[src/rtl/saida_dados.sv]
// Output peripheral: converts the processor's OUT value to decimal on 7-segment displays
// and stalls the processor until the operator presses enter. Define SAIDA_SINAL_EN for signed values.
module saida_dados #(
   parameter int DATA_W     = 18,
   parameter int NUM_DIGITS = 6
) (
   input  logic                    clock,
   input  logic                    reset,
   input  logic                    escrever,
   input  logic [DATA_W-1:0]       dado,
   input  logic                    enter,
   output logic                    ocupado,
   output logic                    liberado,
   output logic [7*NUM_DIGITS-1:0] displays,
   output logic                    negativo
);

   localparam int BCD_W = 4*(NUM_DIGITS+1);
   localparam int CNT_W = $clog2(DATA_W+1);
   localparam logic [CNT_W-1:0] CNT_FIM = CNT_W'(DATA_W);
   localparam logic [6:0] SEG_APAGADO = 7'h7F;
   localparam logic [6:0] SEG_TRACO   = 7'b0111111;

   typedef enum logic [1:0] {
      OCIOSO   = 2'd0,
      CONVERTE = 2'd1,
      ESPERA   = 2'd2
   } estado_t;

   estado_t                estado_r, estado_s;
   logic [DATA_W-1:0]      shift_r, shift_s;
   logic [BCD_W-1:0]       bcd_r, bcd_s, bcd_aj_s;
   logic [CNT_W-1:0]       cnt_r, cnt_s;
   logic                   estouro_r, estouro_s;
   logic                   sinal_r, sinal_s;
   logic                   enter_q_r;
   logic                   ocupado_r, ocupado_s;
   logic                   liberado_r, liberado_s;
   logic [7*NUM_DIGITS-1:0] displays_r, displays_s;
   logic                   negativo_r, negativo_s;

   function automatic logic [6:0] seg7(input logic [3:0] d);
      logic [6:0] s;
      case (d)
         4'd0:    s = 7'b1000000;
         4'd1:    s = 7'b1111001;
         4'd2:    s = 7'b0100100;
         4'd3:    s = 7'b0110000;
         4'd4:    s = 7'b0011001;
         4'd5:    s = 7'b0010010;
         4'd6:    s = 7'b0000010;
         4'd7:    s = 7'b1111000;
         4'd8:    s = 7'b0000000;
         4'd9:    s = 7'b0010000;
         default: s = SEG_APAGADO;
      endcase
      return s;
   endfunction

   function automatic logic [BCD_W-1:0] soma3(input logic [BCD_W-1:0] b);
      logic [BCD_W-1:0] r;
      r = b;
      for (int i = 0; i < NUM_DIGITS+1; i++) begin
         if (r[4*i +: 4] >= 4'd5) r[4*i +: 4] = r[4*i +: 4] + 4'd3;
         else                     r[4*i +: 4] = r[4*i +: 4];
      end
      return r;
   endfunction

   // Leading zeros are blanked from the most significant digit down; digit 0 always shows.
   function automatic logic [7*NUM_DIGITS-1:0] codifica(input logic [BCD_W-1:0] b,
                                                        input logic estouro);
      logic [7*NUM_DIGITS-1:0] r;
      logic visto;
      r     = {(7*NUM_DIGITS){1'b1}};
      visto = 1'b0;
      for (int i = NUM_DIGITS-1; i >= 0; i--) begin
         if (estouro) begin
            r[7*i +: 7] = SEG_TRACO;
         end else if ((b[4*i +: 4] != 4'd0) || visto || (i == 0)) begin
            r[7*i +: 7] = seg7(b[4*i +: 4]);
            visto       = 1'b1;
         end else begin
            r[7*i +: 7] = SEG_APAGADO;
         end
      end
      return r;
   endfunction

   // Next-state and datapath logic for the conversion / acknowledge sequence.
   always_comb begin
      estado_s   = estado_r;
      shift_s    = shift_r;
      bcd_s      = bcd_r;
      cnt_s      = cnt_r;
      estouro_s  = estouro_r;
      sinal_s    = sinal_r;
      ocupado_s  = ocupado_r;
      liberado_s = 1'b0;
      displays_s = displays_r;
      negativo_s = negativo_r;
      bcd_aj_s   = soma3(bcd_r);
      case (estado_r)
         OCIOSO: begin
            if (escrever) begin
`ifdef SAIDA_SINAL_EN
               sinal_s = dado[DATA_W-1];
               if (dado[DATA_W-1]) shift_s = ~dado + DATA_W'(1);
               else                shift_s = dado;
`else
               sinal_s = 1'b0;
               shift_s = dado;
`endif
               bcd_s     = {BCD_W{1'b0}};
               cnt_s     = {CNT_W{1'b0}};
               estouro_s = 1'b0;
               ocupado_s = 1'b1;
               estado_s  = CONVERTE;
            end else begin
               estado_s = OCIOSO;
            end
         end
         CONVERTE: begin
            if (cnt_r == CNT_FIM) begin
               // A bit lost off the top digit also counts as overflow.
               displays_s = codifica(bcd_r, estouro_r || (bcd_r[BCD_W-1 -: 4] != 4'd0));
               negativo_s = sinal_r;
               estado_s   = ESPERA;
            end else begin
               bcd_s     = {bcd_aj_s[BCD_W-2:0], shift_r[DATA_W-1]};
               shift_s   = {shift_r[DATA_W-2:0], 1'b0};
               estouro_s = estouro_r | bcd_aj_s[BCD_W-1];
               cnt_s     = cnt_r + CNT_W'(1);
            end
         end
         ESPERA: begin
            if (enter && !enter_q_r) begin
               ocupado_s  = 1'b0;
               liberado_s = 1'b1;
               estado_s   = OCIOSO;
            end else begin
               estado_s = ESPERA;
            end
         end
         default: begin
            ocupado_s = 1'b0;
            estado_s  = OCIOSO;
         end
      endcase
   end

   // State, datapath and output registers.
   always_ff @(posedge clock or posedge reset) begin
      if (reset) begin
         estado_r   <= OCIOSO;
         shift_r    <= {DATA_W{1'b0}};
         bcd_r      <= {BCD_W{1'b0}};
         cnt_r      <= {CNT_W{1'b0}};
         estouro_r  <= 1'b0;
         sinal_r    <= 1'b0;
         ocupado_r  <= 1'b0;
         liberado_r <= 1'b0;
         displays_r <= {(7*NUM_DIGITS){1'b1}};
         negativo_r <= 1'b0;
      end else begin
         estado_r   <= estado_s;
         shift_r    <= shift_s;
         bcd_r      <= bcd_s;
         cnt_r      <= cnt_s;
         estouro_r  <= estouro_s;
         sinal_r    <= sinal_s;
         ocupado_r  <= ocupado_s;
         liberado_r <= liberado_s;
         displays_r <= displays_s;
         negativo_r <= negativo_s;
      end
   end

   // Previous enter level, tracked in every state for edge detection.
   always_ff @(posedge clock or posedge reset) begin
      if (reset) enter_q_r <= 1'b0;
      else       enter_q_r <= enter;
   end

   assign ocupado  = ocupado_r;
   assign liberado = liberado_r;
   assign displays = displays_r;
   assign negativo = negativo_r;

endmodule

[config.mk]
export PLATFORM = asap7
export DESIGN_NAME = saida_dados
export DESIGN_NICKNAME = d
export VERILOG_FILES = /design/src/rtl/saida_dados.sv
export SDC_FILE = /design/constraint.sdc
export NUM_CORES = 1
export LEC_CHECK = 0
export BUFFER_PORTS_ARGS = -buffer_cell BUFx2_ASAP7_75t_R
export CELL_PAD_IN_SITES_DETAIL_PLACEMENT = 1
export CELL_PAD_IN_SITES_GLOBAL_PLACEMENT = 2
export CORE_UTILIZATION = 44
export CORNER = BC
export CTS_CLUSTER_SIZE = 28
export DETAILED_ROUTE_END_ITERATION = 7
export PLACE_DENSITY = 0.94
export SLEW_MARGIN = 40
export SYNTH_ARGS = -nofsm -noshare
export SYNTH_HDL_FRONTEND = slang
export SYNTH_SLANG_ARGS = --single-unit
[constraint.sdc]
# times in ps, capacitances in fF
create_clock -name clock -period 680 [get_ports clock]
set_clock_uncertainty 5 [all_clocks]
set_input_delay 68 -clock clock [delete_from_list [all_inputs] [get_ports clock]]
set_output_delay 68 -clock clock [all_outputs]
set_load 1 [all_outputs]
==> results of run 1 <==
==> final cells by class <==
class / instances / share of cell area, %
clock buffer: 14 / 1.73
tap: 100 / 3.14
multi-input combinational: 343 / 40.4
sequential: 99 / 40.4
inverter: 92 / 4.39
clock inverter: 1 / 0.0785
tie: 100 / 4.71
timing repair buffer: 66 / 5.19
==> stage by stage <==
stage          worst slack, ps  instances  power [W]  instance area [sq um]  utilization, %
5_1_grt                    365        815    0.00138                   92.9            50.4
3_3_place_gp               372        800    0.00119                   91.2            49.5
6_report                   377        815    0.00132                   92.9            50.4
3_5_place_dp               371        800    0.00120                   91.2            49.5
2_1_floorplan              301        679    0.00112                   87.2               -
4_1_cts                    372        815    0.00133                   92.9            50.4
==> state kept, by name, summed over array words and instances (netlist names) <==
name,cells
liberado,1
ocupado,1
cnt_r,5
shift_r,18
estouro_r,1
estado_r,2
displays,42
bcd_r,28
enter_q_r,1
==> final timing paths <==
kind | startpoint | to | slack, ps | depth (start not counted)
max | estado_r[0]$_DFFE_PP0P_ | shift_r[7]$_DFFE_PP0P_ | 377 | 6
min | enter | enter_q_r$_DFF_PP0_ | 16 | 1
max reg2reg | estado_r[0]$_DFFE_PP0P_ | shift_r[7]$_DFFE_PP0P_ | 377 | 6
min reg2reg | displays[35]$_DFFE_PP1P_ | displays[35]$_DFFE_PP1P_ | 33 | 1
max in group asynchronous | reset | displays[35]$_DFFE_PP1P_ | 484 | 3
min in group asynchronous | reset | displays[37]$_DFFE_PP1P_ | 54 | 2
==> worst reg2reg max path, delay by kind of cell, from the launching register on <==
| kind | cells | stage delay [ps] |
|---|---|---|
| compound gates | 3 | 132 |
| buf+inv | 2 | 61 |
| flops | 1 | 50 |
| simple gates | 1 | 41 |
==> power by group through the flow <==
stage | clock [W] | combinational (W) | sequential, W
6_report | 0.000127 | 0.000700 | 0.000495
5_1_grt | 0.000136 | 0.000736 | 0.000505
4_1_cts | 0.000129 | 0.000702 | 0.000495
3_5_place_dp | 0 | 0.000701 | 0.000501
3_3_place_gp | 0 | 0.000688 | 0.000497
2_1_floorplan | 0 | 0.000692 | 0.000431
==> cell usage after synthesis (13+ instances only) <==
| library cell | count | share of area [%] |
|---|---|---|
| BUFx2 | 33 | 2.9 |
| OA211x2 | 26 | 3.7 |
| AO32x1 | 24 | 3.4 |
| OA21x2 | 24 | 3.0 |
| AO21x1 | 54 | 5.7 |
| AND3x1 | 17 | 1.8 |
| NAND2x1 | 32 | 3.4 |
| INVx1 | 91 | 4.8 |
| DFFASRHQNx1 | 99 | 45 |
| XNOR2x2 | 13 | 2.5 |
| OR3x1 | 21 | 2.2 |
| AOI21x1 | 21 | 3.0 |
| AOI22x1 | 23 | 4.0 |
| AND2x2 | 15 | 1.6 |
==> layer usage <==
| metal | routed length [microns] | track usage (%) |
|---|---|---|
| M6 | 0 | 0 |
| M7 | 0 | 0 |
| M4 | 140 | 2.24 |
| M2 | 630 | 19.6 |
| M5 | 46 | 2.11 |
| M3 | 824 | 17.1 |
==> cell families (layout without fill, tap and decap cells) <==
kind of cell | after synthesis | count (layout) | synth area share (%)
AO/OA/AOI/OAI | 201 | 201 | 27.6
buffers and inverters | 137 | 173 | 9.42
AND/OR/NAND/NOR | 120 | 120 | 13.6
flip-flops | 99 | 99 | 45.2
XOR/XNOR | 18 | 18 | 3.48
adder cells (fa/ha/maj) | 4 | 4 | 0.633
other | 2 | 100 | 0.105
==> results.sh, run 1 <==
export IMPL_maxCapViolCount=0
export IMPL_clkLatencyLatePin_ps=50
export IMPL_cts_setup_buffers=0
export IMPL_die_area_sq_um=247
export IMPL_io_buffers=65
export IMPL_powerDensity_nw_per_um2=14200
export IMPL_finalWirelength_microns=1640
export IMPL_clk_pin_slew_ps=20
export IMPL_drc=0
export IMPL_slowest_delay_ps=73
export IMPL_worstSetupStartpointType="flop"
export IMPL_slowest_stage="OA21x2"
export IMPL_tns_ps=0
export IMPL_htree_num_levels=3
export IMPL_switching_power_w=0.000540
export IMPL_cts_hold_buf=0
export IMPL_slew_violations=0
export IMPL_die_w_microns=15.7
export IMPL_die_height_microns=15.7
export IMPL_ys_flop_type="DFFASRHQNx1"
export IMPL_p_int_w=0.000782
export IMPL_synth_area_sq_um=82.9
export IMPL_fillCellCount=1261
export IMPL_grt_pass1_wl_microns=2730
export IMPL_worst_pin_slew_ps=182
export IMPL_antennaDiodeCount=0
export IMPL_yosysWarnings=1
export IMPL_layout_nets=733
export IMPL_vias=5877
export IMPL_finalCritPeriodShare_pct=44.6
export IMPL_report_final_setup_viol=0
export IMPL_hold_viol_final=0
export IMPL_fin_hold_ws_ps=15.9
export IMPL_cp_end_kind="flop"
export IMPL_cts_resized=0
export IMPL_initial_core_util_pct=45.0
export IMPL_dp_hpwl_microns=1160
export IMPL_cts_made_buffers=9
export IMPL_core_sq_um=184
export IMPL_postRouteAntennaNets=0
export IMPL_viasPerCell=7.21
export IMPL_track_usage_pct=8.42
export IMPL_critPathTopFamily="compound AO/OA/AOI/OAI gates"
export IMPL_status="finished, final reports clean"
export IMPL_num_io_pins=67
export IMPL_overflow=0
export IMPL_wire_per_inst_microns=2.01
export IMPL_fmax_mhz=3300
export IMPL_grt_max_degree=67
export IMPL_crit_arrival_ps=333
export IMPL_p_comb_share_pct=52.9
export IMPL_layout_common_cells="99 x DFFASRHQNx1, 99 x TIEHIx1, 90 x INVx1"
export IMPL_cts_tree="done"
export IMPL_crit_path_cell_trace="INVx1 -> NAND2x2 -> OA21x2 -> INVx4 -> OA211x2 -> AOI21x1"
export IMPL_ys_seq_area_share_pct=45.2
export IMPL_path_buf_inv=2
export IMPL_seqCellArea_sq_um=37.5
export IMPL_switching_share_pct=40.8
export IMPL_rows=50
export IMPL_ys_seq_elements=99
export IMPL_critPathMaxFanout=35
export IMPL_layout_drive_gt1_share_pct=25.0
export IMPL_hold_class="in -> reg"
export IMPL_postSynthCellCount=581
export IMPL_crit_type="reg -> reg"
export IMPL_gp_congestion=0.540
export IMPL_clkPwrFrac_pct=9.6
export IMPL_clock_sinks=99
export IMPL_worstPathRequired_ps=710
export IMPL_post_route_min_period_ps=303
export IMPL_rsz0062_at_grt="false"
export IMPL_synth_area_per_cell_sq_um=0.143
export IMPL_async_flop_share_pct=100
export IMPL_clockBufferDepth=2
export IMPL_cts_root_buf="BUFx4"
export IMPL_yosysUniqueCellTypes=36
export IMPL_drt_pass1_iter_count=4
export IMPL_ir_drop_v=0.00420
export IMPL_leakage_nw=40.4
export IMPL_p_seq_share_pct=37.4
export IMPL_drtIter0Drc=160
export IMPL_multiInputGateArea_sq_um=37.5
export IMPL_grt_pass1_vias=5584
export IMPL_syn2layout_area_growth_pct=12.0
export IMPL_relSlewSlack_pct=43.2
No activity file was read; power rests on OpenSTA's default activity.
==> run 2: changes to the inputs <==
--- a/config.mk
+++ b/config.mk
@@ -8,11 +8,11 @@
 export BUFFER_PORTS_ARGS = -buffer_cell BUFx2_ASAP7_75t_R
 export CELL_PAD_IN_SITES_DETAIL_PLACEMENT = 1
 export CELL_PAD_IN_SITES_GLOBAL_PLACEMENT = 2
-export CORE_UTILIZATION = 44
+export CORE_UTILIZATION = 40
 export CORNER = BC
 export CTS_CLUSTER_SIZE = 28
 export DETAILED_ROUTE_END_ITERATION = 7
-export PLACE_DENSITY = 0.94
+export PLACE_DENSITY = 0.87
 export SLEW_MARGIN = 40
 export SYNTH_ARGS = -nofsm -noshare
 export SYNTH_HDL_FRONTEND = slang
==> constraint.sdc (replaced) <==
# times in ps, capacitances in fF
create_clock -name clock -period 300 [get_ports clock]
set_clock_uncertainty 5 [all_clocks]
set_input_delay 30 -clock clock [delete_from_list [all_inputs] [get_ports clock]]
set_output_delay 30 -clock clock [all_outputs]
set_load 1 [all_outputs]
==> results.sh, run 2 (synthesis results as in run 1) <==
export IMPL_drt_pass1_iter_count=4
export IMPL_clkPwrFrac_pct=9.8
export IMPL_layout_common_cells="99 x DFFASRHQNx1, 99 x TIEHIx1, 90 x INVx1, 90 x BUFx2, 54 x AO21x1"
export IMPL_switching_share_pct=41.4
export IMPL_crit_arrival_ps=271
export IMPL_p_int_w=0.00178
export IMPL_finalWirelength_microns=1730
export IMPL_regToRegSetupSlack_ps=61
export IMPL_cts_made_buffers=9
export IMPL_p_total_w=0.00304
export IMPL_track_usage_pct=8.07
export IMPL_maxCapViolCount=0
export IMPL_clockBufferDepth=2
export IMPL_gp_congestion=0.549
export IMPL_die_area_sq_um=269
export IMPL_clkLatencyLatePin_ps=51
export IMPL_critPathMaxFanout=16
export IMPL_num_io_pins=67
export IMPL_hold_viol_final=0
export IMPL_seqCellArea_sq_um=37.5
export IMPL_rows=53
export IMPL_fillCellCount=1346
export IMPL_rsz0062_at_grt="false"
export IMPL_worstSetupStartpointType="flop"
export IMPL_critPathTopFamily="simple AND/OR/NAND/NOR gates"
export IMPL_switching_power_w=0.00126
export IMPL_slowest_stage="NAND2x1"
export IMPL_cts_tree="done"
export IMPL_viasPerCell=6.98
export IMPL_post_route_min_period_ps=239
export IMPL_multiInputGateArea_sq_um=37.5
export IMPL_cts_setup_buffers=0
export IMPL_drc=0
export IMPL_path_buf_inv=1
export IMPL_p_comb_share_pct=54.0
export IMPL_clock_sinks=99
export IMPL_cts_root_buf="BUFx4"
export IMPL_core_sq_um=206
export IMPL_tns_ps=0
export IMPL_grt_pass1_wl_microns=2800
export IMPL_largest_reg_flops=42
export IMPL_layout_nets=768
export IMPL_p_seq_share_pct=36.2
export IMPL_die_w_microns=16.4
export IMPL_report_final_setup_viol=0
export IMPL_hold_class="in -> reg"
export IMPL_dp_hpwl_microns=1210
export IMPL_worst_pin_slew_ps=112
export IMPL_drtIter0Drc=186
export IMPL_grt_pass1_vias=5738
export IMPL_timing_final_ws_setup_ps=60.8
export IMPL_clk_pin_slew_ps=23
export IMPL_vias=5978
export IMPL_overflow=0
export IMPL_ir_drop_v=0.00759
export IMPL_crit_type="reg -> reg"
export IMPL_slew_violations=0
export IMPL_slowest_delay_ps=58
export IMPL_grt_max_degree=38
export IMPL_initial_core_util_pct=40.4
export IMPL_relSlewSlack_pct=65.1
export IMPL_powerDensity_nw_per_um2=31700
export IMPL_postRouteAntennaNets=0
export IMPL_stdcell_count=857
export IMPL_leakage_nw=42.8
export IMPL_worstPathRequired_ps=332
export IMPL_antennaDiodeCount=0
export IMPL_wire_per_inst_microns=2.02
export IMPL_finalCritPeriodShare_pct=79.7
export IMPL_htree_num_levels=3
export IMPL_die_height_microns=16.4
export IMPL_syn2layout_area_growth_pct=15.7
export IMPL_place_ws_ps=68.3
export IMPL_io_buffers=65
export IMPL_crit_path_cell_trace="INVx1 -> AND2x2 -> NAND2x1 -> AO32x1 -> AO21x1"
export IMPL_cts_resized=0
export IMPL_cp_end_kind="flop"
export IMPL_placed_cells=816
export IMPL_status="finished, final reports clean"
export IMPL_layout_drive_gt1_share_pct=28.6
export IMPL_fmax_mhz=4180
==> run 2: cell count changes in the layout (fill, tap and decap cells not counted) <==
cell and change:
BUFx8 +1, BUFx6f +2, BUFx12 -1, BUFx2 +22
INVx5 +1, BUFx3 +8, INVx3 +3, INVx2 -1
INVx4 +1
==> run 2: final timing paths <==
| path | depth (start not counted) | end | startpoint |
|---|---|---|---|
| worst max register to register | 5 | bcd_r[7]$_DFFE_PP0P_ | estado_r[0]$_DFFE_PP0P_ |
| worst min-delay path | 4 | shift_r[9]$_DFFE_PP0P_ | dado[9] |
| max in group asynchronous | 4 | bcd_r[3]$_DFFE_PP0P_ | reset |
| worst max-delay path | 5 | bcd_r[7]$_DFFE_PP0P_ | estado_r[0]$_DFFE_PP0P_ |
| worst min register to register | 1 | displays[5]$_DFFE_PP1P_ | displays[5]$_DFFE_PP1P_ |
| min in group asynchronous | 3 | bcd_r[6]$_DFFE_PP0P_ | reset |
==> run 2: worst register-to-register path: stages, from the launching register on <==
cell,delay (ps)
DFFASRHQNx1,51
INVx1,21
AND2x2,38
NAND2x1,60
AO32x1,37
AO21x1,14
==> run 2: final cells by class <==
type / instances / share of cell area [%]
tap: 106 / 3.22
tie: 100 / 4.56
clock buffer: 11 / 1.38
inverter: 92 / 4.27
sequential: 99 / 39.1
multi-input combinational: 343 / 39.1
clock inverter: 5 / 0.425
timing repair buffer: 101 / 7.96
==> run 2: through the flow <==
stage	instance area, sq um	utilization (%)	hold slack [ps]
after floorplan	87.2	-	15.0
after global routing	96.0	46.7	0.945
final	96.0	46.7	2.76
after CTS	95.8	46.6	0.211
after global placement	92.4	45.0	30.9
after detailed placement	92.4	45.0	30.9
==> run 2: layer usage <==
metal	GRT usage, %	share of wire, %	routed length, microns	up-vias
M3	16.9	52	895	288
M1	-	-	-	2243
M5	2.36	2.7	47	0
M4	2.20	8.0	138	44
M6	0	0	0	0
M2	17.9	38	649	3403
M7	0	0	0	-
==> run 2: power by group through the flow <==
stage / combinational [W] / clock (W) / sequential (W)
after floorplan: 0.00157 / 0 / 0.000972
after CTS: 0.00165 / 0.000302 / 0.00110
after detailed placement: 0.00164 / 0 / 0.00112
after global routing: 0.00172 / 0.000315 / 0.00112
final: 0.00164 / 0.000297 / 0.00110
after global placement: 0.00161 / 0 / 0.00111
==> run 2: timing repair <==
item,in CTS,in global routing
hold endpoints to repair,20,3
hold buffers,22,3
setup endpoints to repair,0,0
==> run 3: changes to the inputs <==
--- a/config.mk
+++ b/config.mk
@@ -8,11 +8,11 @@
 export BUFFER_PORTS_ARGS = -buffer_cell BUFx2_ASAP7_75t_R
 export CELL_PAD_IN_SITES_DETAIL_PLACEMENT = 1
 export CELL_PAD_IN_SITES_GLOBAL_PLACEMENT = 2
-export CORE_UTILIZATION = 40
+export CORE_UTILIZATION = 37
 export CORNER = BC
 export CTS_CLUSTER_SIZE = 28
 export DETAILED_ROUTE_END_ITERATION = 7
-export PLACE_DENSITY = 0.87
+export PLACE_DENSITY = 0.85
 export SLEW_MARGIN = 40
 export SYNTH_ARGS = -nofsm -noshare
 export SYNTH_HDL_FRONTEND = slang
==> constraint.sdc (replaced) <==
# times in ps, capacitances in fF
create_clock -name clock -period 200 [get_ports clock]
set_clock_uncertainty 5 [all_clocks]
set_input_delay 20 -clock clock [delete_from_list [all_inputs] [get_ports clock]]
set_output_delay 20 -clock clock [all_outputs]
set_load 1 [all_outputs]
==> results.sh, run 3 (synthesis results as in run 1) <==
export IMPL_status="finished, final reports clean"
export IMPL_clock_sinks=99
export IMPL_hold_viol_final=0
export IMPL_leakage_nw=49.4
export IMPL_fillCellCount=1466
export IMPL_cts_root_buf="BUFx4"
export IMPL_dp_hpwl_microns=1370
export IMPL_finalCritPeriodShare_pct=98.2
export IMPL_layout_drive_gt1_share_pct=34.7
export IMPL_reg2reg_from="cnt_r[2]$_DFFE_PP0P_"
export IMPL_multiInputGateArea_sq_um=37.6
export IMPL_overflow=0
export IMPL_core_sq_um=221
export IMPL_relSlewSlack_pct=78.6
export IMPL_rows=55
export IMPL_largest_reg_flops=42
export IMPL_clk_pin_slew_ps=23
export IMPL_worstPathRequired_ps=231
export IMPL_num_io_pins=67
export IMPL_cp_end_kind="flop"
export IMPL_regToRegSetupSlack_ps=4
export IMPL_antennaDiodeCount=0
export IMPL_cp_endpoint="shift_r[4]$_DFFE_PP0P_"
export IMPL_io_buffers=65
export IMPL_critPathMaxFanout=17
export IMPL_wire_per_inst_microns=2.02
export IMPL_report_final_setup_viol=0
export IMPL_hold_class="in -> reg"
export IMPL_gp_congestion=0.551
export IMPL_clockBufferDepth=2
export IMPL_die_w_microns=17.0
export IMPL_crit_arrival_ps=228
export IMPL_worstSetupStartpointType="flop"
export IMPL_die_height_microns=17.0
export IMPL_finalWirelength_microns=1880
export IMPL_grt_max_degree=27
export IMPL_crit_type="reg -> reg"
export IMPL_syn2layout_area_growth_pct=23.7
export IMPL_cts_tree="done"
export IMPL_r2r_end="shift_r[4]$_DFFE_PP0P_"
export IMPL_viasPerCell=6.85
export IMPL_cts_made_buffers=9
export IMPL_rsz0062_at_grt="true"
export IMPL_ir_drop_v=0.00962
export IMPL_p_total_w=0.00487
export IMPL_maxCapViolCount=0
export IMPL_placed_cells=873
export IMPL_post_route_min_period_ps=196
export IMPL_powerDensity_nw_per_um2=47500
export IMPL_fmax_mhz=5090
export IMPL_htree_num_levels=3
export IMPL_postRouteAntennaNets=0
export IMPL_drtIter0Drc=167
export IMPL_worst_pin_slew_ps=68.6
export IMPL_grt_pass1_wl_microns=3010
export IMPL_drc=0
export IMPL_finalCoreUtilization_pct=46.4
export IMPL_timing_final_ws_setup_ps=3.51
export IMPL_clkLatencyLatePin_ps=51
export IMPL_vias=6359
export IMPL_die_area_sq_um=288
export IMPL_slew_violations=0
export IMPL_grt_pass1_vias=6132
export IMPL_place_ws_ps=3.67
export IMPL_layout_common_cells="99 x DFFASRHQNx1, 99 x TIEHIx1, 99 x BUFx2"
export IMPL_track_usage_pct=8.08
export IMPL_tns_ps=0
export IMPL_initial_core_util_pct=37.5
export IMPL_drt_pass1_iter_count=4
export IMPL_startpoint="cnt_r[2]$_DFFE_PP0P_"
export IMPL_layout_nets=836
export IMPL_rr_worst_depth=5
export IMPL_seqCellArea_sq_um=37.5
export IMPL_stdcell_count=928
[run 3: cell count changes in the layout (fill, tap and decap cells not counted), sizes merged]
cell / previous run / this run
INV: 97 / 95
BUF: 112 / 180
CKINVDC: 0 / 1
[run 3: worst min-delay path by stage]
stage             start                 endpoint  cells past startpoint
4_1_cts        dado[10]  shift_r[10]$_DFFE_PP0P_                      4
5_1_grt        dado[10]  shift_r[10]$_DFFE_PP0P_                      4
6_report       dado[10]  shift_r[10]$_DFFE_PP0P_                      4
2_1_floorplan     enter      enter_q_r$_DFF_PP0_                      0
3_3_place_gp      enter      enter_q_r$_DFF_PP0_                      1
3_5_place_dp      enter      enter_q_r$_DFF_PP0_                      1
[run 3: layout make-up]
class | instances | share of cell area (%)
Clock buffer | 11 | 1.19
Clock inverter | 4 | 0.583
Inverter | 92 | 4.01
Multi-Input combinational cell | 343 | 36.6
Sequential cell | 99 | 36.6
Tap cell | 110 | 3.13
Tie cell | 100 | 4.26
Timing Repair Buffer | 169 | 13.6
[run 3: where the power goes]
part	internal [W]	switching [W]	total (W)	leakage, nW
logic	0.00153	0.00146	0.00299	36.9
registers	0.00119	0.000257	0.00145	11.2
clock network	0.000164	0.000268	0.000432	1.26
[run 3: timing repair]
action                                  CTS  global route
setup buffers                             1             6
endpoints found under the setup margin    2            30
hold buffers                             33             0
endpoints found under the hold margin    34             0
pin swaps                                 0             3
resized for setup                         1             5
[run 3: routing by layer]
metal  part of all wire [%]  global-route usage, %  wire length, microns
M2                       37                   17.6                   700
M3                       53                   17.7                  1000
M4                      7.2                   1.98                   136
M5                      1.9                   1.92                    36
M6                        0                      0                     0
M7                        0                      0                     0
[run 3: critical path: stages (launching register included)]
cell         delay [ps]
DFFASRHQNx1          54
AND5x2               39
OA21x2               28
INVx5                12
OA211x2              31
AOI21x1              10
[run 3: per-stage QoR]
stage / hold WS (ps) / instance area [sq um]
2_1_floorplan: 5.03 / 87.2
3_3_place_gp: 21.1 / 97.6
3_5_place_dp: 21.5 / 97.6
4_1_cts: 0.308 / 102
5_1_grt: 0.506 / 103
6_report: 2.50 / 103
